$ cat config.mk
export PLATFORM = ihp-sg13g2
export DESIGN_NAME = hazard_ctrl
export DESIGN_NICKNAME = d
export VERILOG_FILES = /design/src/rtl/hazard_ctrl.sv
export SDC_FILE = /design/constraint.sdc
export NUM_CORES = 1
export LEC_CHECK = 0
export ABC_AREA = 0
export BUFFER_PORTS_ARGS = -buffer_cell sg13g2_buf_1
export CAP_MARGIN = 25
export CORE_AREA = 22 22 126 129
export DETAILED_ROUTE_END_ITERATION = 10
export DIE_AREA = 0 0 148 151
export GPL_TIMING_DRIVEN = 0
export PLACE_DENSITY = 0.77
export REMOVE_ABC_BUFFERS = 1
export SLEW_MARGIN = 20
export SYNTH_ARGS = -nofsm -noshare
export SYNTH_HDL_FRONTEND = slang
export SYNTH_SLANG_ARGS = --single-unit
$ cat constraint.sdc
create_clock -name clk -period 1.4 [get_ports clk]
set_input_delay 0.07 -clock clk [delete_from_list [all_inputs] [get_ports clk]]
set_output_delay 0.07 -clock clk [all_outputs]
set_load 0.02 [all_outputs]
$ cat src/rtl/hazard_ctrl.sv
// Pipeline sequencing controller: load-use stall insertion, memory-wait freeze,
// branch-redirect flush, stall performance counter and sticky memory-timeout flag.
module hazard_ctrl #(
    parameter int unsigned RF_SIZE  = 5,
    parameter int unsigned LOAD_LAT = 1,
    parameter int unsigned TIMEOUT  = 255,
    parameter int unsigned CNT_W    = 32
) (
    input  logic               clk,
    input  logic               rst,
    input  logic [6:0]         id_opcode_i,
    input  logic [RF_SIZE-1:0] id_rs1_i,
    input  logic [RF_SIZE-1:0] id_rs2_i,
    input  logic [RF_SIZE-1:0] ex_rd_i,
    input  logic               ex_mem_re_i,
    input  logic               mem_req_i,
    input  logic               mem_ready_i,
    input  logic               redirect_i,
    output logic               if_en_o,
    output logic               id_en_o,
    output logic               id_bubble_o,
    output logic               ex_en_o,
    output logic               mem_en_o,
    output logic               flush_if_o,
    output logic [1:0]         state_o,
    output logic [CNT_W-1:0]   stall_cnt_o,
    output logic               mem_timeout_o
);

    typedef enum logic [1:0] {
        StRun     = 2'b00,
        StLuStall = 2'b01,
        StMemWait = 2'b10,
        StBad     = 2'b11
    } state_e;

    localparam int unsigned RemW = 4;
    localparam logic [RemW-1:0] RemInit    = RemW'(LOAD_LAT - 1);
    localparam logic [15:0]     TimeoutVal = 16'(TIMEOUT);
    localparam bit              MultiLat   = (LOAD_LAT > 1);

    state_e            state_q, state_d;
    state_e            eff_state;
    logic [RemW-1:0]   rem_q, rem_d;
    logic [15:0]       wait_q, wait_d;
    logic              stall_act_q, stall_act_d;
    logic              timeout_q, timeout_d;
    logic [CNT_W-1:0]  cnt_q, cnt_d;

    logic rs1_used, rs2_used;
    logic hazard, freeze;
    logic if_en, id_en, id_bubble, ex_en, mem_en, flush_if;

    always_comb begin
        rs1_used = 1'b0;
        rs2_used = 1'b0;
        case (id_opcode_i)
            7'b0110011, 7'b0100011: begin
                rs1_used = 1'b1;
                rs2_used = 1'b1;
            end
            7'b0010011, 7'b0000011: rs1_used = 1'b1;
            default: ;
        endcase
    end

    assign hazard = ex_mem_re_i & (ex_rd_i != '0) &
                    ((rs1_used & (ex_rd_i == id_rs1_i)) | (rs2_used & (ex_rd_i == id_rs2_i)));
    assign freeze = mem_req_i & ~mem_ready_i;

    // MEM_WAIT behaves as whatever it interrupted once the memory answers.
    always_comb begin
        case (state_q)
            StLuStall: eff_state = StLuStall;
            StMemWait: eff_state = stall_act_q ? StLuStall : StRun;
            default:   eff_state = StRun;
        endcase
    end

    always_comb begin
        state_d     = state_q;
        rem_d       = rem_q;
        wait_d      = 16'd0;
        stall_act_d = 1'b0;
        timeout_d   = timeout_q;
        if_en       = 1'b1;
        id_en       = 1'b1;
        ex_en       = 1'b1;
        mem_en      = 1'b1;
        id_bubble   = 1'b0;
        flush_if    = 1'b0;

        if (freeze) begin
            if_en       = 1'b0;
            id_en       = 1'b0;
            ex_en       = 1'b0;
            mem_en      = 1'b0;
            state_d     = StMemWait;
            stall_act_d = (eff_state == StLuStall);
            wait_d      = (wait_q == 16'hFFFF) ? wait_q : wait_q + 16'd1;
            if (wait_d >= TimeoutVal) begin
                timeout_d = 1'b1;
            end
        end else if (redirect_i) begin
            flush_if  = 1'b1;
            id_bubble = 1'b1;
            rem_d     = '0;
            state_d   = StRun;
        end else if (eff_state == StLuStall) begin
            if_en     = 1'b0;
            id_bubble = 1'b1;
            if (rem_q <= 4'd1) begin
                rem_d   = '0;
                state_d = StRun;
            end else begin
                rem_d   = rem_q - 4'd1;
                state_d = StLuStall;
            end
        end else if (hazard) begin
            if_en     = 1'b0;
            id_bubble = 1'b1;
            rem_d     = RemInit;
            state_d   = MultiLat ? StLuStall : StRun;
        end else begin
            rem_d   = '0;
            state_d = StRun;
        end
    end

    assign cnt_d = if_en ? cnt_q : cnt_q + CNT_W'(1);

    always_ff @(posedge clk or posedge rst) begin
        if (rst) begin
            state_q     <= StRun;
            rem_q       <= '0;
            wait_q      <= 16'd0;
            stall_act_q <= 1'b0;
            timeout_q   <= 1'b0;
            cnt_q       <= '0;
        end else begin
            state_q     <= state_d;
            rem_q       <= rem_d;
            wait_q      <= wait_d;
            stall_act_q <= stall_act_d;
            timeout_q   <= timeout_d;
            cnt_q       <= cnt_d;
        end
    end

    // Nothing is allowed to advance while reset is held.
    assign if_en_o       = if_en & ~rst;
    assign id_en_o       = id_en & ~rst;
    assign ex_en_o       = ex_en & ~rst;
    assign mem_en_o      = mem_en & ~rst;
    assign id_bubble_o   = id_bubble & ~rst;
    assign flush_if_o    = flush_if & ~rst;
    assign state_o       = state_q;
    assign stall_cnt_o   = cnt_q;
    assign mem_timeout_o = timeout_q;

endmodule

==> flow_summary.json, run 1 <==
{
  "fp.dieH_um": 151,
  "worst_slew_margin_rel_pct": 90.6,
  "synth.top_cells.by_area": "sg13g2_dfrbpq_1 (53%), sg13g2_xor2_1 (7.9%), sg13g2_xnor2_1 (6.8%)",
  "layout_setup_ws_ns": 0.0130,
  "final_design_instance_area_without_fill_um2": 6090,
  "rsz_0062_raised_after_global_routing": "true",
  "max_cap_viol_count": 0,
  "cts.htree.levels": 3,
  "start_util_pct": 46.9,
  "clk_transition_reported_paths_ns": 0.05,
  "ctsLongestPathBuffers": 2,
  "vias_after_detailed_routing": 2238,
  "width_of_the_chip_um": 148,
  "layout.cells.most_common_list": "sg13g2_buf_1 (95), sg13g2_dfrbpq_1 (51), sg13g2_xor2_1 (28), sg13g2_xnor2_1 (24), sg13g2_nand2_1 (23)",
  "grt.total_usage_pct": 6.16,
  "clock_tree_from_tritoncts": "done",
  "timing.critical_path.arrival_ns": 1.50,
  "dpl_worst_slack_ns": -0.396,
  "drive_gt1_share_pct": 12.1,
  "worstPathCellList": "and4_1, and3_1, nand3_1, nor4_2, a21oi_2, buf_8, buf_16, nor4_2, xor2_1",
  "place_hpwl_um": 7540,
  "synthDominantAreaCellType": "sg13g2_dfrbpq_1",
  "vdd.ir_drop.worst_uv": 4020,
  "netlist_area_um2": 5150,
  "grt_overflow_total": 0,
  "timing_hold_violations_final": 0,
  "layout_commonest_cell": "sg13g2_buf_1",
  "worst_r2r_startpoint": "stall_cnt_o[4]$_DFFE_PP0N_",
  "post-route-min-period_ns": 1.39,
  "cts_inserted_buffers": 9,
  "power.static_leakage_uw": 0.326,
  "core.rowCount": 28,
  "timing_max_transition_violations_final": 0,
  "worst-slew-pin-transition_ns": 0.237,
  "critPathKind": "reg2reg",
  "timing.critical_path.required_ns": 1.51,
  "netlist-cell-type-count": 31,
  "routed_wirelength_um": 9750,
  "cell_occurring_most_often_along_the_worst_timing_path": "sg13g2_nor4_2",
  "cells_after_synthesis": 277,
  "synth_compound_area_share_pct": 6.13,
  "tritoncts_num_sinks": 56,
  "first_pass_iters": 4,
  "gp_congestion": 0.521,
  "io_buffers": 67,
  "cp.depth": 9,
  "synth_mux_area_share_pct": 0.705,
  "count_of_inserted_tapcells": 0,
  "worst-path-buf-inv": 2,
  "yosysTopAreaCellShare_pct": 53.3,
  "clock_root_buffer": "sg13g2_buf_4",
  "worstSetupStartpointType": "register",
  "post_synth_xor_area_fraction_pct": 14.7,
  "count_of_synthesis_stage_warnings_from_yosys": 1,
  "timing.critical_path.to_type": "register",
  "vias_per_cell": 5.87,
  "postPlaceCellArea_um2": 5680,
  "grt_max_degree": 9,
  "syn-mean-instance-area_um2": 18.6,
  "design.final.nets": 411,
  "grt_first_pass_wirelength_um": 15300,
  "worst_skew_pair.late_latency_ns": 0.23,
  "synth.ff_latch_count": 56,
  "r2r_setup_slack_ns": 0.01,
  "antenna_cells": 0,
  "final_min_period_over_clock_period_pct": 99.1,
  "placeable_core_region_um2": 11000,
  "timing.reg2reg.worst_path_depth": 9,
  "drc": 0,
  "p_per_area_nw_per_um2": 528,
  "first_global_vias": 2320,
  "drt-wirelength-per-cell_um": 25.6,
  "cp_slowest_cell": "sg13g2_dfrbpq_2",
  "fanout_violations": 0,
  "timing.setup.tns_ns": 0,
  "io_pins": 69,
  "grt_antenna_before_repair": 0,
  "dominant_combinational_cell_family_by_area_after_synthesis": "simple AND/OR/NAND/NOR gates",
  "worst_path_dominant_cell_family": "simple AND/OR/NAND/NOR gates",
  "clock_skews_ns": 0.00432,
  "fmaxAchievable_ghz": 0.721,
  "worst_setup_path_endpoint": "stall_cnt_o[17]$_DFFE_PP0N_",
  "holdBufCountCts": 0,
  "detailedRoute.firstIterationViolations": 120,
  "worst-path-max-fanout": 8,
  "outcome": "finished clean",
  "synth-simple-area-share_pct": 22.3,
  "critical_path.startpoint": "stall_cnt_o[4]$_DFFE_PP0N_",
  "die_footprint_um2": 22300,
  "synth_sequential_area_ratio_pct": 53.3,
  "critPathMaxStageDelay_ns": 0.20,
  "syn2layout_area_growth_pct": 18.4,
  "timing.final.setup_violations": 0,
  "drt.antenna.violating_nets": 0,
  "min_path_type": "in2reg",
  "r2r_end": "stall_cnt_o[17]$_DFFE_PP0N_"
}
==> logic make-up after synthesis <==
logic type                Yosys count
xor gates and xnor gates           52
AOI/OAI and AO/OA                  32
muxes                               2
buffers and inverters              20
DFF                                56
and+or+nand+nor                   115
==> synth_stat cells <==
cell and count:
sg13g2_xnor2_1 24, sg13g2_nand3_1 16, sg13g2_nor2_1 15, sg13g2_and4_1 1
sg13g2_nand2_1 23, sg13g2_nand2b_1 4, sg13g2_a21oi_2 2, sg13g2_and3_1 1
sg13g2_dfrbpq_1 56, sg13g2_buf_8 1, sg13g2_a21o_1 3, sg13g2_nor2_2 1
sg13g2_buf_4 1, sg13g2_nor4_2 6, sg13g2_nor3_1 7, sg13g2_inv_1 11
sg13g2_xor2_1 28, sg13g2_a21oi_1 19, sg13g2_or3_1 1, sg13g2_o21ai_1 6
sg13g2_mux2_1 2, sg13g2_nand4_1 14, sg13g2_buf_2 1, sg13g2_nor3_2 5
sg13g2_a22oi_1 2, sg13g2_or2_1 2, sg13g2_buf_1 6, sg13g2_nor2b_1 1
sg13g2_nor4_1 9, sg13g2_or4_1 1, sg13g2_and2_1 8
==> report_power, final <==
group	internal [uW]	switching (uW)
Combinational	124	200
Clock	237	318
Sequential	2290	51.2
Total	2650	569
==> worst min-delay path by stage <==
stage                     cells after the start                          end                        start  slack, ns
after floorplan                               2                   flush_if_o                   redirect_i       0.26
after global placement                        1  stall_cnt_o[31]$_DFFE_PP0N_  stall_cnt_o[31]$_DFFE_PP0N_       0.27
after detailed placement                      1    mem_timeout_o$_DFFE_PP0P_    mem_timeout_o$_DFFE_PP0P_       0.28
after CTS                                     4         wait_q[13]$_DFF_PP0_                    mem_req_i       0.12
after global routing                          4         wait_q[13]$_DFF_PP0_                    mem_req_i       0.12
final                                         4         wait_q[13]$_DFF_PP0_                    mem_req_i       0.13
==> routing by layer <==
layer   track usage (%)  vias to the layer above  share of wire [%]  wire length, um
Metal2             17.7                     1005                 60             5810
Metal5                0                        -                  0                0
Metal4                0                        0                1.6              159
Metal3             8.29                       19                 39             3780
Metal1                -                     1214                  -                -
==> registers in the layout, summed over array words and instances, names as in the netlist <==
register	count
wait_q	16
state_o	2
mem_timeout_o	1
rem_q	4
stall_cnt_o	32
stall_act_q	1
==> worst register-to-register path, stage by stage (launching register included) <==
cell and delay [ns]:
sg13g2_dfrbpq_2 0.20, sg13g2_and4_1 0.17, sg13g2_and3_1 0.16, sg13g2_nand3_1 0.10, sg13g2_nor4_2 0.15, sg13g2_a21oi_2 0.07, sg13g2_buf_8 0.10, sg13g2_buf_16 0.08
sg13g2_nor4_2 0.13, sg13g2_xor2_1 0.12
==> final cells by class <==
cell class                      instances  area (um2)
Timing Repair Buffer                  104         827
Inverter                               11        59.9
Sequential cell                        56        2750
Clock buffer                            9         131
Multi-Input combinational cell        201        2320
Fill cell                             620        4880
==> stage by stage <==
step	power (uW)	std cells	utilization (%)	hold WS, ns
floorplan	2530	268	-	0.259
global placement	2640	335	50.5	0.265
detailed placement	2660	354	51.8	0.276
CTS	3230	379	55.0	0.123
global route	3310	381	55.5	0.122
finish	3220	381	55.5	0.131
==> timing repair <==
action                     in CTS  in global routing
gates resized for setup        16                 10
setup endpoints to repair      21                 23
setup buffers                  16                  4
pin swaps                      12                 11
No activity file was read; power rests on OpenSTA's default activity.
==> run 2, diff against run 1 <==
--- a/config.mk
+++ b/config.mk
@@ -6,7 +6,7 @@
 export NUM_CORES = 1
 export LEC_CHECK = 0
 export ABC_AREA = 0
-export BUFFER_PORTS_ARGS = -buffer_cell sg13g2_buf_1
+export BUFFER_PORTS_ARGS = -buffer_cell sg13g2_buf_2
 export CAP_MARGIN = 25
 export CORE_AREA = 22 22 126 129
 export DETAILED_ROUTE_END_ITERATION = 10
==> run 2 against run 1 <==
Against the previous run: design area grew 2.4%; register-to-register slack is essentially flat; non-clock buffer count grew 2; first-iteration DRC count grew 10%; critical path depth is the same; maximum frequency shrank 0.49%; setup slack lost 0.0068 ns; count of clock-buffer cells in the layout is the same; wire length grew 2.8%; clock skew grew 0.0016 ns.
==> flow_summary.json, run 2 (synthesis results as in run 1) <==
{
  "layout.cells.most_common_list": "sg13g2_buf_2 (71), sg13g2_dfrbpq_1 (50), sg13g2_buf_1 (32), sg13g2_xor2_1 (28), sg13g2_xnor2_1 (24)",
  "dpl_worst_slack_ns": -0.360,
  "grt_overflow_total": 0,
  "worst_skew_pair.late_latency_ns": 0.23,
  "layout_setup_ws_ns": 0.00617,
  "grt_first_pass_wirelength_um": 15400,
  "worst-slew-pin-transition_ns": 0.226,
  "global_route.usage.metal2_pct": 17.6,
  "tritoncts_num_sinks": 56,
  "grt_use_metal3_pct": 8.54,
  "grt_antenna_before_repair": 0,
  "syn2layout_area_growth_pct": 21.2,
  "groute.layer.metal4.usage_pct": 0,
  "fanout_violations": 0,
  "timing.reg2reg.worst_path_depth": 9,
  "fp.dieH_um": 151,
  "drt-wirelength-per-cell_um": 26.2,
  "grt_max_degree": 9,
  "clock_tree_from_tritoncts": "done",
  "grt.total_usage_pct": 6.22,
  "vias_after_detailed_routing": 2317,
  "post-route-min-period_ns": 1.39,
  "ctsLongestPathBuffers": 2,
  "fmaxAchievable_ghz": 0.717,
  "hold_depth": 4,
  "largest_register_ffs": 32,
  "layout_commonest_cell": "sg13g2_buf_2",
  "timing.critical_path.arrival_ns": 1.51,
  "vdd.ir_drop.worst_uv": 7060,
  "drive_gt1_share_pct": 29.8,
  "timing.critical_path.to_type": "register",
  "critPathKind": "reg2reg",
  "gr_busiest_metal": "Metal2",
  "outcome": "finished clean",
  "first_global_vias": 2332,
  "io_pins": 69,
  "start_util_pct": 46.9,
  "drt.antenna.violating_nets": 0,
  "switching_share_pct": 17.7,
  "final_min_period_over_clock_period_pct": 99.6,
  "place_hpwl_um": 7650,
  "cts_inserted_buffers": 9,
  "power.static_leakage_uw": 0.327,
  "timing.setup.tns_ns": 0,
  "cts.htree.levels": 3,
  "timing.final.setup_violations": 0,
  "first_pass_iters": 4,
  "design.final.nets": 413,
  "detailedRoute.firstIterationViolations": 132,
  "worst-path-max-fanout": 7,
  "worst_slew_margin_rel_pct": 91.0,
  "width_of_the_chip_um": 148,
  "gp_congestion": 0.521,
  "antenna_cells": 0,
  "io_buffers": 67,
  "timing_max_transition_violations_final": 0,
  "internal-power_uw": 2680,
  "timing_hold_violations_final": 0,
  "routed_wirelength_um": 10000,
  "clk_transition_reported_paths_ns": 0.05,
  "max_cap_viol_count": 0,
  "p_per_area_nw_per_um2": 521,
  "placeable_core_region_um2": 11000,
  "count_of_inserted_tapcells": 0,
  "power_frac_comb_pct": 10.8,
  "min_path_type": "in2reg",
  "clock_skews_ns": 0.00587,
  "switchingPower_uw": 574,
  "clock_root_buffer": "sg13g2_buf_4",
  "core.rowCount": 28,
  "finalCoreUtilization_pct": 56.9,
  "drc": 0,
  "share_seq_of_total_power_pct": 72.0,
  "timing.critical_path.required_ns": 1.51,
  "die_footprint_um2": 22300,
  "rsz_0062_raised_after_global_routing": "true",
  "worstSetupStartpointType": "register",
  "vias_per_cell": 6.05,
  "power_frac_clock_pct": 17.2
}
-- run 2: metal layers --
layer   vias to the layer above  wire length, um
Metal3                       49             3830
Metal1                     1225                -
Metal4                        3              217
Metal2                     1040             5950
Metal5                        -               22
-- run 2: layout make-up --
| cell class | count | area, um2 |
|---|---|---|
| sequential | 56 | 2750 |
| fill | 592 | 4730 |
| clock buffer | 9 | 131 |
| inverter | 11 | 59.9 |
| multi-input combinational | 201 | 2330 |
| timing repair buffer | 106 | 969 |
-- run 2: final timing paths --
path                                             start                           to  slack, ns
setup / recovery            stall_cnt_o[1]$_DFFE_PP0N_  stall_cnt_o[21]$_DFFE_PP0N_      0.006
hold / removal                               mem_req_i         wait_q[15]$_DFF_PP0_       0.14
setup reg to reg            stall_cnt_o[1]$_DFFE_PP0N_  stall_cnt_o[21]$_DFFE_PP0N_      0.006
hold reg to reg            stall_cnt_o[31]$_DFFE_PP0N_  stall_cnt_o[31]$_DFFE_PP0N_       0.28
max in group asynchronous                          rst   stall_cnt_o[7]$_DFFE_PP0N_       0.46
min in group asynchronous                          rst  stall_cnt_o[15]$_DFFE_PP0N_       0.39
-- run 2: worst max-delay path: stages (launching register included) --
cell             delay [ns]
sg13g2_dfrbpq_2        0.19
sg13g2_and4_1          0.16
sg13g2_and3_2          0.16
sg13g2_nand3_1         0.09
sg13g2_nor4_2          0.15
sg13g2_a21oi_2         0.08
sg13g2_buf_8           0.10
sg13g2_buf_1           0.07
sg13g2_nor4_2          0.14
sg13g2_xor2_1          0.13
-- run 2: stage by stage --
step                instances  hold WS, ns  area (um2)  total power [uW]
detailed placement        354        0.268        5800              2680
CTS                       378        0.142        6150              3270
global route              383        0.154        6240              3350
floorplan                 268        0.259        5060              2530
finish                    383        0.140        6240              3250
global placement          335        0.267        5670              2670
-- run 2: what timing repair did --
item / in CTS / in global routing
gates resized for setup: 15 / 15
pin swaps: 13 / 14
gates cloned: 0 / 0
setup buffers: 15 / 5
endpoints found under the setup margin: 21 / 23
hold buffers: 0 / 0
-- run 2: power groups by stage --
stage,logic (uW),registers [uW],clock network (uW)
final,352,2340,560
after global routing,386,2340,621
after CTS,356,2330,580
after detailed placement,298,2390,0
after global placement,285,2380,0
after floorplan,105,2420,0
==> run 3, diff against run 2 <==
--- a/config.mk
+++ b/config.mk
@@ -6,7 +6,7 @@
 export NUM_CORES = 1
 export LEC_CHECK = 0
 export ABC_AREA = 0
-export BUFFER_PORTS_ARGS = -buffer_cell sg13g2_buf_2
+export BUFFER_PORTS_ARGS = -buffer_cell sg13g2_buf_4
 export CAP_MARGIN = 25
 export CORE_AREA = 22 22 126 129
 export DETAILED_ROUTE_END_ITERATION = 10
==> run 3 against run 2 <==
Against the previous run: the run now ends with setup timing unresolved; power rose by 2.0%; non-clock buffer count increased by 1; combinational power up 18%; first-iteration DRC count is 3.8% lower; wire length fell by 1.2%; clock power is essentially flat; critical endpoint is now stall_cnt_o[16]$_DFFE_PP0N_.
==> flow_summary.json, run 3 (synthesis results as in run 1) <==
{
  "outcome": "complete, but fails checks",
  "violations": "setup timing",
  "cts.htree.levels": 3,
  "layout_commonest_cell": "sg13g2_buf_4",
  "global_route.usage.metal2_pct": 18.1,
  "final-instance-count-excl-fill": 384,
  "post-route-min-period_ns": 1.41,
  "holdBufCountCts": 0,
  "vias_after_detailed_routing": 2291,
  "multiInputGateArea_um2": 2320,
  "start_util_pct": 46.9,
  "power_frac_comb_pct": 12.6,
  "fill_cells": 569,
  "p_per_area_nw_per_um2": 502,
  "timing.critical_path.arrival_ns": 1.52,
  "drc": 0,
  "die_footprint_um2": 22300,
  "worstSetupStartpointType": "register",
  "drive_gt1_share_pct": 29.2,
  "grt_overflow_total": 0,
  "worst-slew-pin-transition_ns": 0.239,
  "cell_occurring_most_often_along_the_worst_timing_path": "sg13g2_nor4_2",
  "ctsLongestPathBuffers": 2,
  "rsz_0062_raised_after_global_routing": "true",
  "fmaxAchievable_ghz": 0.707,
  "timing.critical_path.required_ns": 1.50,
  "worst_skew_pair.late_latency_ns": 0.24,
  "grt_use_metal3_pct": 8.19,
  "switching_share_pct": 17.5,
  "width_of_the_chip_um": 148,
  "power_frac_clock_pct": 16.9,
  "timing.setup.tns_ns": -0.0137,
  "clock_skews_ns": 0.00545,
  "first_global_vias": 2385,
  "share_seq_of_total_power_pct": 70.5,
  "core.rowCount": 28,
  "worst-path-buf-inv": 2,
  "design.final.nets": 414,
  "syn2layout_area_growth_pct": 28.2,
  "io_buffers": 67,
  "grt_antenna_before_repair": 0,
  "critPathKind": "reg2reg",
  "timing.final.setup_violations": 1,
  "tritoncts_num_sinks": 56,
  "drt-wirelength-per-cell_um": 25.8,
  "seqCellArea_um2": 2750,
  "count_of_inserted_tapcells": 0,
  "min_path_type": "in2reg",
  "antenna_cells": 0,
  "cts_inserted_buffers": 9,
  "cp_slowest_cell": "sg13g2_dfrbpq_2",
  "layout.cells.most_common_list": "sg13g2_buf_4 (76), sg13g2_dfrbpq_1 (51), sg13g2_buf_1 (32), sg13g2_xor2_1 (28), sg13g2_xnor2_1 (24)",
  "drt.antenna.violating_nets": 0,
  "largest_register_ffs": 32,
  "finalCoreUtilization_pct": 60.2,
  "worst_slew_margin_rel_pct": 90.5,
  "max_cap_viol_count": 0,
  "power.static_leakage_uw": 0.317,
  "vias_per_cell": 5.97,
  "layout_setup_ws_ns": -0.0137,
  "fp.dieH_um": 151,
  "worst_path_dominant_cell_family": "simple AND/OR/NAND/NOR gates",
  "clk_transition_reported_paths_ns": 0.05,
  "worst_r2r_startpoint": "stall_cnt_o[1]$_DFFE_PP0N_",
  "place_hpwl_um": 7640,
  "clock_tree_from_tritoncts": "done",
  "critical_path.startpoint": "stall_cnt_o[1]$_DFFE_PP0N_",
  "grt_max_degree": 9,
  "grt_first_pass_wirelength_um": 15600,
  "timing.critical_path.to_type": "register",
  "first_pass_iters": 4,
  "internal-power_uw": 2740,
  "timing_hold_violations_final": 0,
  "gp_congestion": 0.519,
  "place.detailed.instances": 355,
  "detailedRoute.firstIterationViolations": 127,
  "gr_busiest_metal": "Metal2",
  "grt.total_usage_pct": 6.26,
  "io_pins": 69,
  "placeable_core_region_um2": 11000,
  "vdd.ir_drop.worst_uv": 9730,
  "worst-path-max-fanout": 8,
  "timing_max_transition_violations_final": 0,
  "critPathMaxStageDelay_ns": 0.19,
  "switchingPower_uw": 580,
  "worstPathCellList": "and4_1, and3_1, nand3_1, nor4_2, a21oi_2, buf_8, buf_16, nor4_2, xnor2_1",
  "routed_wirelength_um": 9900,
  "final_min_period_over_clock_period_pct": 101,
  "groute.layer.metal4.usage_pct": 0.150,
  "worstHoldStart": "redirect_i",
  "clock_root_buffer": "sg13g2_buf_4",
  "fanout_violations": 0
}
[run 3: changes by cell type in the layout (fill, tap and decap cells not counted), sizes merged]
cell  before  now
buf      115  116
[run 3: path summary, 6_finish.rpt]
check | end | slack (ns) | depth (start not counted)
worst min register to register | stall_cnt_o[31]$_DFFE_PP0N_ | 0.28 | 1
min in group asynchronous | wait_q[12]$_DFF_PP0_ | 0.34 | 4
worst min-delay path | state_o[0]$_DFF_PP0_ | 0.13 | 3
max in group asynchronous | wait_q[3]$_DFF_PP0_ | 0.94 | 4
worst max register to register | stall_cnt_o[16]$_DFFE_PP0N_ | -0.01 | 9
worst max-delay path | stall_cnt_o[16]$_DFFE_PP0N_ | -0.01 | 9
[run 3: area by class of cell]
type                       count  area share (%)
timing repair buffer         107            20.3
sequential                    56            41.7
inverter                      11           0.907
multi-input combinational    201            35.1
clock buffer                   9            1.98
[run 3: what timing repair did]
action	in CTS	in global routing
pin swaps	10	17
gates resized for setup	12	15
setup buffers	17	5
setup endpoints to repair	21	24
[run 3: worst min-delay path: stages]
cell,delay (ns)
sg13g2_buf_4,0.07
sg13g2_or2_2,0.11
sg13g2_nor3_1,0.07
[run 3: layer usage]
layer	vias up	wire length (um)
Metal1	1223	-
Metal2	1041	6060
Metal3	27	3700
Metal4	0	139
Metal5	-	0
[run 3: power groups by stage]
stage	sequential [uW]	combinational [uW]	clock, uW
3_3_place_gp	2390	344	0
5_1_grt	2340	450	625
2_1_floorplan	2420	105	0
3_5_place_dp	2390	360	0
4_1_cts	2340	419	576
6_report	2340	417	560
[run 3: metrics by stage]
stage / total power, uW / setup WS, ns / area (um2) / hold slack [ns]
2_1_floorplan: 2530 / -0.130 / 5060 / 0.259
3_3_place_gp: 2730 / -0.494 / 6030 / 0.271
3_5_place_dp: 2750 / -0.338 / 6180 / 0.272
4_1_cts: 3330 / -0.0496 / 6500 / 0.128
5_1_grt: 3420 / -0.108 / 6600 / 0.119
6_report: 3320 / -0.0137 / 6600 / 0.125
